<file path="src/rtl/vec_vsetvl_ctrl.sv">
// Vector configuration sequencer: legality check, VLMAX and new vl for vsetvli/vsetivli/vsetvl,
// followed by a single CSR write strobe and a vl response for the scalar rd writeback.
module vec_vsetvl_ctrl #(
  parameter int XLEN = 32,
  parameter int VLEN = 512,
  parameter int ELEN = 64
) (
  input  logic            clk,
  input  logic            rst,
  input  logic            inst_valid,
  output logic            inst_ready,
  input  logic [1:0]      inst_kind,
  input  logic            rs1_is_x0,
  input  logic            rd_is_x0,
  input  logic [XLEN-1:0] avl_i,
  input  logic [XLEN-1:0] vtype_i,
  input  logic [XLEN-1:0] vl_cur_i,
  output logic            csrwr_en,
  output logic [XLEN-1:0] vtype_o,
  output logic [XLEN-1:0] vl_o,
  output logic            resp_valid,
  input  logic            resp_ready,
  output logic [XLEN-1:0] resp_vl
);

  typedef enum logic [1:0] {
    IDLE   = 2'd0,
    CALC   = 2'd1,
    COMMIT = 2'd2,
    RESP   = 2'd3
  } state_t;

  localparam logic [XLEN-1:0] VLEN_X  = XLEN'(VLEN);
  localparam logic [XLEN-1:0] ELEN_X  = XLEN'(ELEN);
  localparam logic [XLEN-1:0] EIGHT_X = XLEN'(8);
  localparam logic [XLEN-1:0] VILL_X  = {1'b1, {(XLEN-1){1'b0}}};

  state_t            state_q, state_d;
  logic [1:0]        kind_q, kind_d;
  logic              rs1_x0_q, rs1_x0_d;
  logic              rd_x0_q, rd_x0_d;
  logic [XLEN-1:0]   avl_q, avl_d;
  logic [XLEN-1:0]   vtype_in_q, vtype_in_d;
  logic [XLEN-1:0]   vl_cur_q, vl_cur_d;
  logic [XLEN-1:0]   vtype_o_q, vtype_o_d;
  logic [XLEN-1:0]   vl_o_q, vl_o_d;
  logic [XLEN-1:0]   resp_vl_q, resp_vl_d;

  logic [2:0]        vsew;
  logic [2:0]        vlmul;
  logic              frac_lmul;
  logic              illegal;
  logic [XLEN-1:0]   sew_bits;
  logic [XLEN-1:0]   elen_frac;
  logic [XLEN-1:0]   vlmax_base;
  logic [XLEN-1:0]   vlmax;
  logic [XLEN-1:0]   vl_req;
  logic [XLEN-1:0]   vl_new;

  // Fractional LMUL (vlmul 5..7) divides by 8, 4, 2, i.e. a right shift of 8-vlmul.
  always_comb begin
    vsew       = vtype_in_q[5:3];
    vlmul      = vtype_in_q[2:0];
    frac_lmul  = vlmul[2] && (vlmul != 3'd4);
    sew_bits   = EIGHT_X << vsew;
    elen_frac  = ELEN_X >> (4'd8 - {1'b0, vlmul});
    illegal    = vsew[2] || (vlmul == 3'd4) || (|vtype_in_q[XLEN-1:8]) ||
                 (frac_lmul && (sew_bits > elen_frac));
    vlmax_base = VLEN_X >> ({1'b0, vsew} + 4'd3);
    vlmax      = frac_lmul ? (vlmax_base >> (4'd8 - {1'b0, vlmul})) : (vlmax_base << vlmul);

    // Only rs1==x0 && rd==x0 keeps the current vl; every other case clips a request to VLMAX.
    vl_req = vl_cur_q;
    if (kind_q == 2'd1) begin
      vl_req = {{(XLEN-5){1'b0}}, avl_q[4:0]};
    end else if (!rs1_x0_q) begin
      vl_req = avl_q;
    end else if (!rd_x0_q) begin
      vl_req = vlmax;
    end
    vl_new = (vl_req > vlmax) ? vlmax : vl_req;
  end

  always_comb begin
    state_d    = state_q;
    kind_d     = kind_q;
    rs1_x0_d   = rs1_x0_q;
    rd_x0_d    = rd_x0_q;
    avl_d      = avl_q;
    vtype_in_d = vtype_in_q;
    vl_cur_d   = vl_cur_q;
    vtype_o_d  = vtype_o_q;
    vl_o_d     = vl_o_q;
    resp_vl_d  = resp_vl_q;
    inst_ready = 1'b0;
    csrwr_en   = 1'b0;
    resp_valid = 1'b0;

    case (state_q)
      IDLE: begin
        inst_ready = 1'b1;
        if (inst_valid) begin
          kind_d     = inst_kind;
          rs1_x0_d   = rs1_is_x0;
          rd_x0_d    = rd_is_x0;
          avl_d      = avl_i;
          vtype_in_d = vtype_i;
          vl_cur_d   = vl_cur_i;
          state_d    = CALC;
        end
      end
      CALC: begin
        vtype_o_d = illegal ? VILL_X : {{(XLEN-8){1'b0}}, vtype_in_q[7:0]};
        vl_o_d    = illegal ? '0 : vl_new;
        state_d   = COMMIT;
      end
      COMMIT: begin
        csrwr_en  = 1'b1;
        resp_vl_d = vl_o_q;
        state_d   = RESP;
      end
      RESP: begin
        resp_valid = 1'b1;
        if (resp_ready) begin
          state_d = IDLE;
        end
      end
      default: state_d = IDLE;
    endcase
  end

  always_ff @(posedge clk) begin
    if (rst) begin
      state_q    <= IDLE;
      kind_q     <= '0;
      rs1_x0_q   <= 1'b0;
      rd_x0_q    <= 1'b0;
      avl_q      <= '0;
      vtype_in_q <= '0;
      vl_cur_q   <= '0;
      vtype_o_q  <= '0;
      vl_o_q     <= '0;
      resp_vl_q  <= '0;
    end else begin
      state_q    <= state_d;
      kind_q     <= kind_d;
      rs1_x0_q   <= rs1_x0_d;
      rd_x0_q    <= rd_x0_d;
      avl_q      <= avl_d;
      vtype_in_q <= vtype_in_d;
      vl_cur_q   <= vl_cur_d;
      vtype_o_q  <= vtype_o_d;
      vl_o_q     <= vl_o_d;
      resp_vl_q  <= resp_vl_d;
    end
  end

  assign vtype_o = vtype_o_q;
  assign vl_o    = vl_o_q;
  assign resp_vl = resp_vl_q;

endmodule
</file>
<file path="config.mk">
export PLATFORM = asap7
export DESIGN_NAME = vec_vsetvl_ctrl
export DESIGN_NICKNAME = d
export VERILOG_FILES = /design/src/rtl/vec_vsetvl_ctrl.sv
export SDC_FILE = /design/constraint.sdc
export NUM_CORES = 1
export LEC_CHECK = 0
export ABC_AREA = 1
export ABC_CLOCK_PERIOD_IN_PS = 490
export BUFFER_PORTS_ARGS = -buffer_cell BUFx3_ASAP7_75t_R
export CAP_MARGIN = 20
export CORE_UTILIZATION = 35
export CORNER = BC
export CTS_CLUSTER_DIAMETER = 50
export DETAILED_ROUTE_END_ITERATION = 12
export PLACE_DENSITY = 0.67
export SKIP_LAST_GASP = 1
export SYNTH_ARGS = -nofsm -noshare
export SYNTH_HDL_FRONTEND = slang
export SYNTH_SLANG_ARGS = --single-unit
</file>
<file path="constraint.sdc">
# times in ps, capacitances in fF
create_clock -name clk -period 490 [get_ports clk]
set_input_delay 49 -clock clk [delete_from_list [all_inputs] [get_ports clk]]
set_output_delay 49 -clock clk [all_outputs]
set_load 10 [all_outputs]
</file>
==> run metrics, run 1 <==
run status finished clean; data arrival at the endpoint of the critical path 454 ps; transition time at the pin with the least slew margin about 260 ps; maximum number of buffers from clock root to sink 2; highest fanout seen on the critical path 14; final hold violation count 0; clk sink count between 100 and 150; CTS buffer count 17; area share of the largest cell type after synthesis 0.328; Max-Cap Viols 0; number of distinct standard cells referenced by the synthesized netlist 33; H-Tree Depth 4; CORE AREA roughly 320 sq um; Crit Reg-Reg Endpoint vl_o[1]; share of layout cells above drive strength 1 0.305; height of the die 20.2 um; switch share 0.356; #FFs+latches synth 130; I/O Pins ~200; Layout Nets about 1200; Antenna Cells 0; cells after synthesis between 1000 and 1500; crit-path max cell delay 79 ps; cell area power density 10400 mW/mm^2; reg2reg start vtype_in_q[1]; most area-hungry cell type in the Yosys netlist DFFHQNx1_ASAP7_75t_R; Post-Route Skew ~7.6 ps; shortest clock period the worst path allows after layout 403 ps; count of fill cells added during filler insertion approximately 1700; worst r2r path cells 16; routed wire length per instance approximately 1.8 um; Hold WC Path Type input pin to register; via-per-instance ratio 6.17; Final WS setup ~87 ps; most numerous cell in the Yosys netlist INVx1_ASAP7_75t_R; Place WS about 94 ps; WL M3 roughly 1000 um; count of standard-cell rows 66; Detailed Route Iter0 Violations between 200 and 250; RSZ-0062 raised after global routing false; top flip-flop cell by instance count after synthesis DFFHQNx1_ASAP7_75t_R; Async S/R FF share, synth 0; Synth-to-Final Area Change 13.6%; most frequent CP cell NAND2x1_ASAP7_75t_R; max-slew violations 0; Worst Setup SP vtype_in_q[1]; initial standard-cell utilization of the core 0.358; startpoint types register; Finish-stage setup viols 0; overall routed net length approximately 2300 um; DIE AREA 407 sq um; number of vias after detailed routing slightly below 8000; # DRC 0; largest cells by area after synthesis DFFHQNx1_ASAP7_75t_R, NAND2x1_ASAP7_75t_R, OA211x2_ASAP7_75t_R, BUFx2_ASAP7_75t_R, INVx1_ASAP7_75t_R; Max IR drop VDD 0.00303 V; mapped cell area around 120 sq um; WS Path Type register to register; M2 Routed Length approximately 900 um; worst-skew pair later-pin latency 66 ps; Gate power share 0.306; Leak approximately 82 nW; proportion of power drawn by flip-flops and latches 0.346; cell internal pwr about 0.9 mW; vias in the first global route between 7000 and 8000; worst setup path endpoint vl_o[1]; pin count of the biggest net entering global routing 149; clock transition at the register clock pins on the worst setup and hold paths after CTS 13 ps; IO buf count approximately 130; clock tree root driver cell BUFx4_ASAP7_75t_R; commonest cells in the netlist INVx1_ASAP7_75t_R, DFFHQNx1_ASAP7_75t_R, NAND2x1_ASAP7_75t_R; number of optimization iterations in the first detailed-route pass 4; worst path cell trace INVx2, NAND2x1, NAND2x1, NOR2x2, NAND2x1, OAI21x1, NAND2x1, AOI211x1, OAI21x1, OAI21x1, NAND3x1, NAND2x1, AOI21x1, OR2x2, NAND2x1, AOI21x1; antenna viol nets, final 0; M4 wire length roughly 190 um; sequential area share after synthesis 0.328; TNS Setup 0 ps; global placer's final weighted congestion about 0.58; count of warnings emitted by yosys 1; # resized after CTS 0; overall track demand over capacity in global routing 0.0691; clock tree from TritonCTS built; Max-slew headroom 0.202; Critical-path top delay cell DFFHQNx1_ASAP7_75t_R; HPWL Detailed between 1500 and 2000 um; Register-to-Register Setup Slack about 87 ps; maximum clock frequency between 2 and 2.5 GHz; die extent in x between 20 and 25 um; mean area per synthesized cell 0.112 sq um; wire length of the first global-routing pass around 3600 um; required time reported for the critical path endpoint approximately 540 ps; DR top layer M5; kind of capture point of the worst setup path register; part of the cycle the worst path needs 0.823; switching power summed over all nets between 0.4 and 0.5 mW; overflow left after global routing 0; clock network fraction of total power 0.348
how the worst min path moves through the flow:
stage	start	endpoint	slack, ps	cells after the start
6_report	vtype_i[15]	vtype_in_q[15]	8	3
3_5_place_dp	vl_o[8]	vl_o[8]	46	2
4_1_cts	vtype_i[24]	vtype_in_q[24]	8	3
2_1_floorplan	vl_o[1]	vl_o[1]	44	2
3_3_place_gp	vl_o[5]	vl_o[5]	46	2
5_1_grt	vtype_i[25]	vtype_in_q[25]	4	3
worst max-delay path: cells and delay by family (launching register included):
family                 cells  cell delay (ps)
AND/OR/NAND/NOR            9              155
buffers and inverters      1               41
AO/OA/AOI/OAI              6              106
flip-flops                 1               79
power groups by stage:
stage	sequential, mW	clock, mW	combinational [mW]
after floorplan	0.472	0	0.385
after global placement	0.483	0	0.412
after detailed placement	0.483	0	0.414
after CTS	0.471	0.480	0.415
after global routing	0.472	0.493	0.436
final	0.471	0.475	0.417
what timing repair did:
item | CTS | global route
setup buffers | 0 | 0
hold buffers | 1 | 0
hold endpoints to repair | 7 | 0
flip-flops by register name, indices dropped and copies added, names as in the netlist:
signal and cells:
state_q 2, rd_x0_q 1, avl_q 32, rs1_x0_q 1
vl_cur_q 32, resp_vl 10, vtype_o 8, vtype_in_q 32
kind_q 2, vl_o 10
layer usage:
metal,vias to the layer above,global-route usage
M5,0,0.0243
M3,393,0.133
M1,3344,-
M2,4032,0.155
M7,-,0
M6,0,0
M4,118,0.0269
cells in the final DEF, fill, tap and decap left out, types with 4 or more instances in the layout:
master / netlist / layout
AND2x2_ASAP7_75t_R: 48 / 48
AND3x1_ASAP7_75t_R: 9 / 8
AND4x1_ASAP7_75t_R: 6 / 6
AO21x1_ASAP7_75t_R: 59 / 59
AOI211x1_ASAP7_75t_R: 8 / 8
AOI21x1_ASAP7_75t_R: 52 / 52
BUFx10_ASAP7_75t_R: 1 / 16
BUFx3_ASAP7_75t_R: 3 / 137
DFFHQNx1_ASAP7_75t_R: 130 / 130
INVx1_ASAP7_75t_R: 193 / 192
INVx2_ASAP7_75t_R: 7 / 8
INVx6_ASAP7_75t_R: 1 / 4
NAND2x1_ASAP7_75t_R: 121 / 121
NAND3x1_ASAP7_75t_R: 10 / 10
NOR2x1_ASAP7_75t_R: 78 / 78
NOR3x1_ASAP7_75t_R: 7 / 7
OA211x2_ASAP7_75t_R: 73 / 73
OA21x2_ASAP7_75t_R: 33 / 33
OAI21x1_ASAP7_75t_R: 43 / 43
OR4x1_ASAP7_75t_R: 5 / 5
OR5x1_ASAP7_75t_R: 6 / 6
TIELOx1_ASAP7_75t_R: 1 / 68
XOR2x2_ASAP7_75t_R: 4 / 4
through the flow:
step	util	power (mW)	std cells	instance area, sq um	hold slack, ps
detailed placement	0.388	0.897	1246	125	45.9
global route	0.407	1.40	1279	131	4.03
finish	0.407	1.36	1279	131	7.61
global placement	0.388	0.895	1246	125	45.6
floorplan	-	0.857	1099	118	44.4
CTS	0.407	1.37	1279	131	8.11
area by class of cell:
class / instances / area [sq um] / area share
multi-input combinational: 576 / 59.2 / 0.451
sequential: 130 / 37.9 / 0.289
timing repair buffer: 140 / 12.3 / 0.0941
inverter: 201 / 8.98 / 0.0684
clock buffer: 20 / 4.32 / 0.0329
tap: 132 / 3.85 / 0.0293
tie: 68 / 2.97 / 0.0227
clock inverter: 12 / 1.74 / 0.0132
cells by family (layout without fill, tap and decap cells):
kind of cell              Yosys count  in the layout  synth area share
AOI/OAI and AO/OA                 269            269             0.257
xor gates and xnor gates            6              6           0.00833
buffers and inverters             325            373             0.161
DFF                               130            130             0.328
other                               1             68          0.000379
and+or+nand+nor                   301            301             0.245
Note: power is estimated with default switching activity, not from simulation.
==> run 2, diff against run 1 <==
Settings changed: ABC_CLOCK_PERIOD_IN_PS 490 to 395.
Clock period 490 ps to 395 ps, I/O delays scaled along.
==> run metrics, run 2 (synthesized netlist as in run 1, its figures left out) <==
share of layout cells above drive strength 1 0.326 (+0.0211); die extent in x 20.2 um (unchanged); cell area after placement 126 sq um (+0.56%); maximum number of buffers from clock root to sink 2 (unchanged); number of vias after detailed routing 8177 (+3.7%); startpoint types register; Total Power 1.69 mW (+24%); M4 wire length 206 um (+6.2%); TNS Setup 0 ps (unchanged); data arrival at the endpoint of the critical path 418 ps (-36 ps); overflow left after global routing 0 (unchanged); WS Path Type register to register; part of the cycle the worst path needs 0.927 (+0.105); worst r2r path cells 18 (+2); Finish-stage setup viols 0 (unchanged); Post-Route Skew 5.27 ps (-2.35 ps); highest fanout seen on the critical path 11 (-3); antenna viol nets, final 0 (unchanged); global placer's final weighted congestion 0.576 (-0.31%); shortest clock period the worst path allows after layout 366 ps (-36.9 ps); run status finished clean; max-slew violations 0 (unchanged); vias in the first global route 7647 (-0.17%); pin count of the biggest net entering global routing 77 (-48%); # DRC 0 (unchanged); Max IR drop VDD 0.00417 V (+38%); required time reported for the critical path endpoint 446 ps (-95 ps); worst hold path cell count 3 (unchanged); count of fill cells added during filler insertion 1632 (-4.2%); routed wire length per instance 1.74 um (-1.8%); CTS buffer count 17 (unchanged); Detailed Route Iter0 Violations 177 (-28%); DR top layer M5; height of the die 20.2 um (unchanged); number of optimization iterations in the first detailed-route pass 4 (unchanged); Antenna Cells 0 (unchanged); IO buf count 134 (unchanged); most common cell after layout, fill and taps aside INVx1_ASAP7_75t_R; Synth-to-Final Area Change 16.7%; most used cells in the layout excluding fill and tap cells INVx1_ASAP7_75t_R, BUFx3_ASAP7_75t_R, DFFHQNx1_ASAP7_75t_R, NAND2x1_ASAP7_75t_R, NOR2x1_ASAP7_75t_R; design area 135 sq um (+2.7%); clock transition at the register clock pins on the worst setup and hold paths after CTS 14 ps (about the same); sequential cell area 37.9 sq um (unchanged); number of setup buffers added after CTS 0 (unchanged); DIE AREA 407 sq um (unchanged); Max-slew headroom 0.305 (+0.103); count of standard-cell rows 66 (unchanged); M2 Routed Length 922 um (+0.11%); via-per-instance ratio 6.22 (+0.84%); cell area power density 12500 mW/mm^2 (+21%); Max-Cap Viols 0 (unchanged); clock tree root driver cell BUFx4_ASAP7_75t_R; HPWL Detailed 1810 um (+2.5%); Leak 83.5 nW (+2.3%); CORE AREA 322 sq um (unchanged); hold buffers post-CTS 27 (+26); overall track demand over capacity in global routing 0.0693 (+0.000192); # resized after CTS 0 (unchanged); initial standard-cell utilization of the core 0.358 (unchanged); maximum clock frequency 2.73 GHz (+10%); clock tree from TritonCTS built; worst-skew pair later-pin latency 65 ps (-2 ps); clk sink count 130 (unchanged); registers with the most flip-flops avl_q: 32 flops, vl_cur_q: 32 flops, vtype_in_q: 32 flops; transition time at the pin with the least slew margin 222 ps (-33.1 ps); Layout Nets 1274 (+2.9%); I/O Pins 203 (unchanged); kind of capture point of the worst setup path register; overall routed net length 2290 um (+0.97%); Hold WC Path Type input pin to register; WL M3 1040 um (-0.48%); H-Tree Depth 4 (unchanged); wire length of the first global-routing pass 3650 um (+0.30%); final hold violation count 0 (unchanged); RSZ-0062 raised after global routing false; area used by multi-input combinational logic 59.2 sq um (unchanged)
[run 2: final timing paths]
check / slack (ps) / start / endpoint
max: 29 / vtype_in_q[0] / vl_o[1]
min: 3 / vl_cur_i[0] / vl_cur_q[0]
max reg2reg: 29 / vtype_in_q[0] / vl_o[1]
min reg2reg: 46 / vl_o[9] / vl_o[9]
[run 2: final cells by class]
type                    instances  area share
clock buffers                  19      0.0299
clock inverters                13      0.0212
inverters                     201      0.0666
multi-input cells             576       0.439
flip-flops and latches        130       0.281
well taps                     132      0.0285
tie cells                      68      0.0221
repair buffers                176       0.112
[run 2: power by group]
group          switching [mW]  internal [mW]  total, mW
Sequential             0.0229          0.554      0.577
Combinational           0.329          0.199      0.528
Clock                   0.266          0.322      0.588
Total                   0.618           1.07       1.69
[run 2: critical path, cell delays in order (launching register included)]
cell and delay (ps):
DFFHQNx1_ASAP7_75t_R 54, BUFx3_ASAP7_75t_R 26, NAND2x1_ASAP7_75t_R 11, NOR2x1_ASAP7_75t_R 26, INVx2_ASAP7_75t_R 19, AOI21x1_ASAP7_75t_R 14, NOR2x1_ASAP7_75t_R 18, NAND2x2_ASAP7_75t_R 18
OAI21x1_ASAP7_75t_R 10, AOI21x1_ASAP7_75t_R 15, NOR2x1_ASAP7_75t_R 11, NAND2x1_ASAP7_75t_R 11, NOR2x1_ASAP7_75t_R 10, NAND3x1_ASAP7_75t_R 18, NAND2x1_ASAP7_75t_R 10, AOI21x1_ASAP7_75t_R 39
OR2x2_ASAP7_75t_R 26, NAND2x1_ASAP7_75t_R 7, AOI21x1_ASAP7_75t_R 9
[run 2: metal layers]
layer  vias to the layer above  global-route usage
M7                           -                   0
M6                           0                   0
M5                           0              0.0250
M4                         120              0.0290
M3                         376               0.130
M2                        4265               0.156
M1                        3416                   -
[run 2: per-stage QoR]
step / hold WS [ps] / util / std cells / setup WS (ps)
after floorplan: 44.4 / - / 1099 / 78.8
after global placement: 45.6 / 0.390 / 1254 / 36.1
after detailed placement: 45.7 / 0.390 / 1254 / 31.1
after CTS: 0.0736 / 0.418 / 1313 / 29.2
after global routing: 0.232 / 0.418 / 1315 / 13.4
final: 3.37 / 0.418 / 1315 / 28.7
==> run 3, diff against run 2 <==
Settings changed: PLACE_DENSITY 0.67 to 0.61.
==> run metrics, run 3 (synthesized netlist as in run 1, its figures left out) <==
run status finished clean; Layout Nets 1271 (-0.24%); Max-slew headroom 0.422 (+0.117); kind of capture point of the worst setup path register; non-filler cells in the finished layout 1312 (-0.23%); Post-Route Skew 4.22 ps (-1.04 ps); overall track demand over capacity in global routing 0.0703 (+0.000971); max-slew violations 0 (unchanged); vias in the first global route 7752 (+1.4%); DIE AREA 407 sq um (unchanged); Leak 83.9 nW (+0.50%); worst-skew pair later-pin latency 63 ps (about the same); Antenna Cells 0 (unchanged); global placer's final weighted congestion 0.560 (-2.7%); final hold violation count 0 (unchanged); most common cell after layout, fill and taps aside INVx1_ASAP7_75t_R; switching power summed over all nets 0.604 mW (-2.2%); clock transition at the register clock pins on the worst setup and hold paths after CTS 13 ps (about the same); routed wire length per instance 1.75 um (+0.58%); overflow left after global routing 0 (unchanged); pin count of the biggest net entering global routing 75 (-2.6%); count of standard-cell rows 66 (unchanged); CTS buffer count 17 (unchanged); switch share 0.350 (-0.0151); die extent in x 20.2 um (unchanged); share of layout cells above drive strength 1 0.325 (-0.00171); antenna viol nets, final 0 (unchanged); clock tree root driver cell BUFx4_ASAP7_75t_R; cell area after placement 126 sq um (+0.12%); part of the cycle the worst path needs 0.946 (+0.0188); clock tree from TritonCTS built; Cells after DPL 1255 (+0.080%); height of the die 20.2 um (unchanged); number of optimization iterations in the first detailed-route pass 3 (-1); cell internal pwr 1.12 mW (+4.5%); I/O Pins 203 (unchanged); highest fanout seen on the critical path 11 (unchanged); Max IR drop VDD 0.00407 V (-2.6%); Gate power share 0.304 (-0.008); Finish-stage setup viols 0 (unchanged); # resized after CTS 0 (unchanged); design area 135 sq um (-0.13%); data arrival at the endpoint of the critical path 425 ps (+7 ps); count of fill cells added during filler insertion 1716 (+5.1%); RSZ-0062 raised after global routing false; registers with the most flip-flops avl_q: 32 flops, vl_cur_q: 32 flops, vtype_in_q: 32 flops; shortest clock period the worst path allows after layout 374 ps (+7.42 ps); Max-Cap Viols 0 (unchanged); Synth-to-Final Area Change 16.6%; startpoint types register; wire length of the first global-routing pass 3710 um (+1.7%); WS Path Type register to register; # DRC 0 (unchanged); IO buf count 134 (unchanged); maximum number of buffers from clock root to sink 2 (unchanged); Hold WC Path Type input pin to register; transition time at the pin with the least slew margin 185 ps (-37.5 ps); overall routed net length 2300 um (+0.35%); required time reported for the critical path endpoint 446 ps (about the same); H-Tree Depth 4 (unchanged); most used cells in the layout excluding fill and tap cells INVx1_ASAP7_75t_R, BUFx3_ASAP7_75t_R, DFFHQNx1_ASAP7_75t_R, NAND2x1_ASAP7_75t_R, NOR2x1_ASAP7_75t_R; TNS Setup 0 ps (unchanged); via-per-instance ratio 6.17 (-0.83%); clock network fraction of total power 0.361 (+0.014); Detailed Route Iter0 Violations 251 (+42%); cell area power density 12800 mW/mm^2 (+2.2%); Total Power 1.73 mW (+2.1%); clk sink count 130 (unchanged); initial standard-cell utilization of the core 0.358 (unchanged); CORE AREA 322 sq um (unchanged); maximum clock frequency 2.68 GHz (-2.0%); HPWL Detailed 1780 um (-1.4%); number of vias after detailed routing 8091 (-1.1%); final hold slack 2.80 ps (-0.566 ps); proportion of power drawn by flip-flops and latches 0.335 (-0.006)
## run 3: through the flow
step	util	setup WS, ps
floorplan	-	78.8
global route	0.418	2.94
CTS	0.415	23.2
detailed placement	0.391	23.1
finish	0.418	21.3
global placement	0.391	30.7
## run 3: path summary, 6_finish.rpt
path	from	endpoint	slack, ps	cells after the start
max	vtype_in_q[0]	vl_o[1]	21	18
min reg2reg	vl_o[6]	vl_o[6]	46	2
min	vtype_i[23]	vtype_in_q[23]	3	3
max reg2reg	vtype_in_q[0]	vl_o[1]	21	18
## run 3: power groups by stage
stage          Sequential, mW  Combinational [mW]  Clock, mW
3_3_place_gp            0.594               0.519          0
3_5_place_dp            0.594               0.521          0
5_1_grt                 0.581               0.551      0.649
2_1_floorplan           0.586               0.477          0
4_1_cts                 0.579               0.525      0.632
6_report                0.579               0.525      0.623
## run 3: routing by layer
metal  vias to the layer above  wire, um  GRT usage  share of wire
M7                           -         0          0              0
M6                           0         0          0              0
M5                           0       111     0.0242          0.048
M4                         127       173     0.0261          0.075
M3                         365      1080      0.138           0.47
M2                        4189       935      0.155           0.41
M1                        3410         -          -              -
## run 3: cell type report
cell class,instances,area [sq um],share of cell area
Timing Repair Buffer,173,14.9,0.111
Tie cell,68,2.97,0.0221
Sequential cell,130,37.9,0.281
Multi-Input combinational cell,576,59.2,0.439
Clock inverter,11,2.07,0.0154
Tap cell,132,3.85,0.0286
Inverter,201,8.98,0.0667
Clock buffer,21,4.80,0.0356
## run 3: timing repair
item	CTS	global route
hold buffers	14	11
hold endpoints to repair	23	11
setup buffers	0	0
## run 3: critical path: stages, from the launching register on
cell and delay (ps):
DFFHQNx1_ASAP7_75t_R 54, BUFx3_ASAP7_75t_R 26, NAND2x1_ASAP7_75t_R 12, NOR2x1_ASAP7_75t_R 27, INVx2_ASAP7_75t_R 20, AOI21x1_ASAP7_75t_R 14, NOR2x1_ASAP7_75t_R 18, NAND2x2_ASAP7_75t_R 19
OAI21x1_ASAP7_75t_R 11, AOI21x1_ASAP7_75t_R 15, NOR2x1_ASAP7_75t_R 11, NAND2x1_ASAP7_75t_R 12, NOR2x1_ASAP7_75t_R 10, NAND3x1_ASAP7_75t_R 18, NAND2x1_ASAP7_75t_R 10, AOI21x1_ASAP7_75t_R 40
OR2x2_ASAP7_75t_R 27, NAND2x1_ASAP7_75t_R 7, AOI21x1_ASAP7_75t_R 9
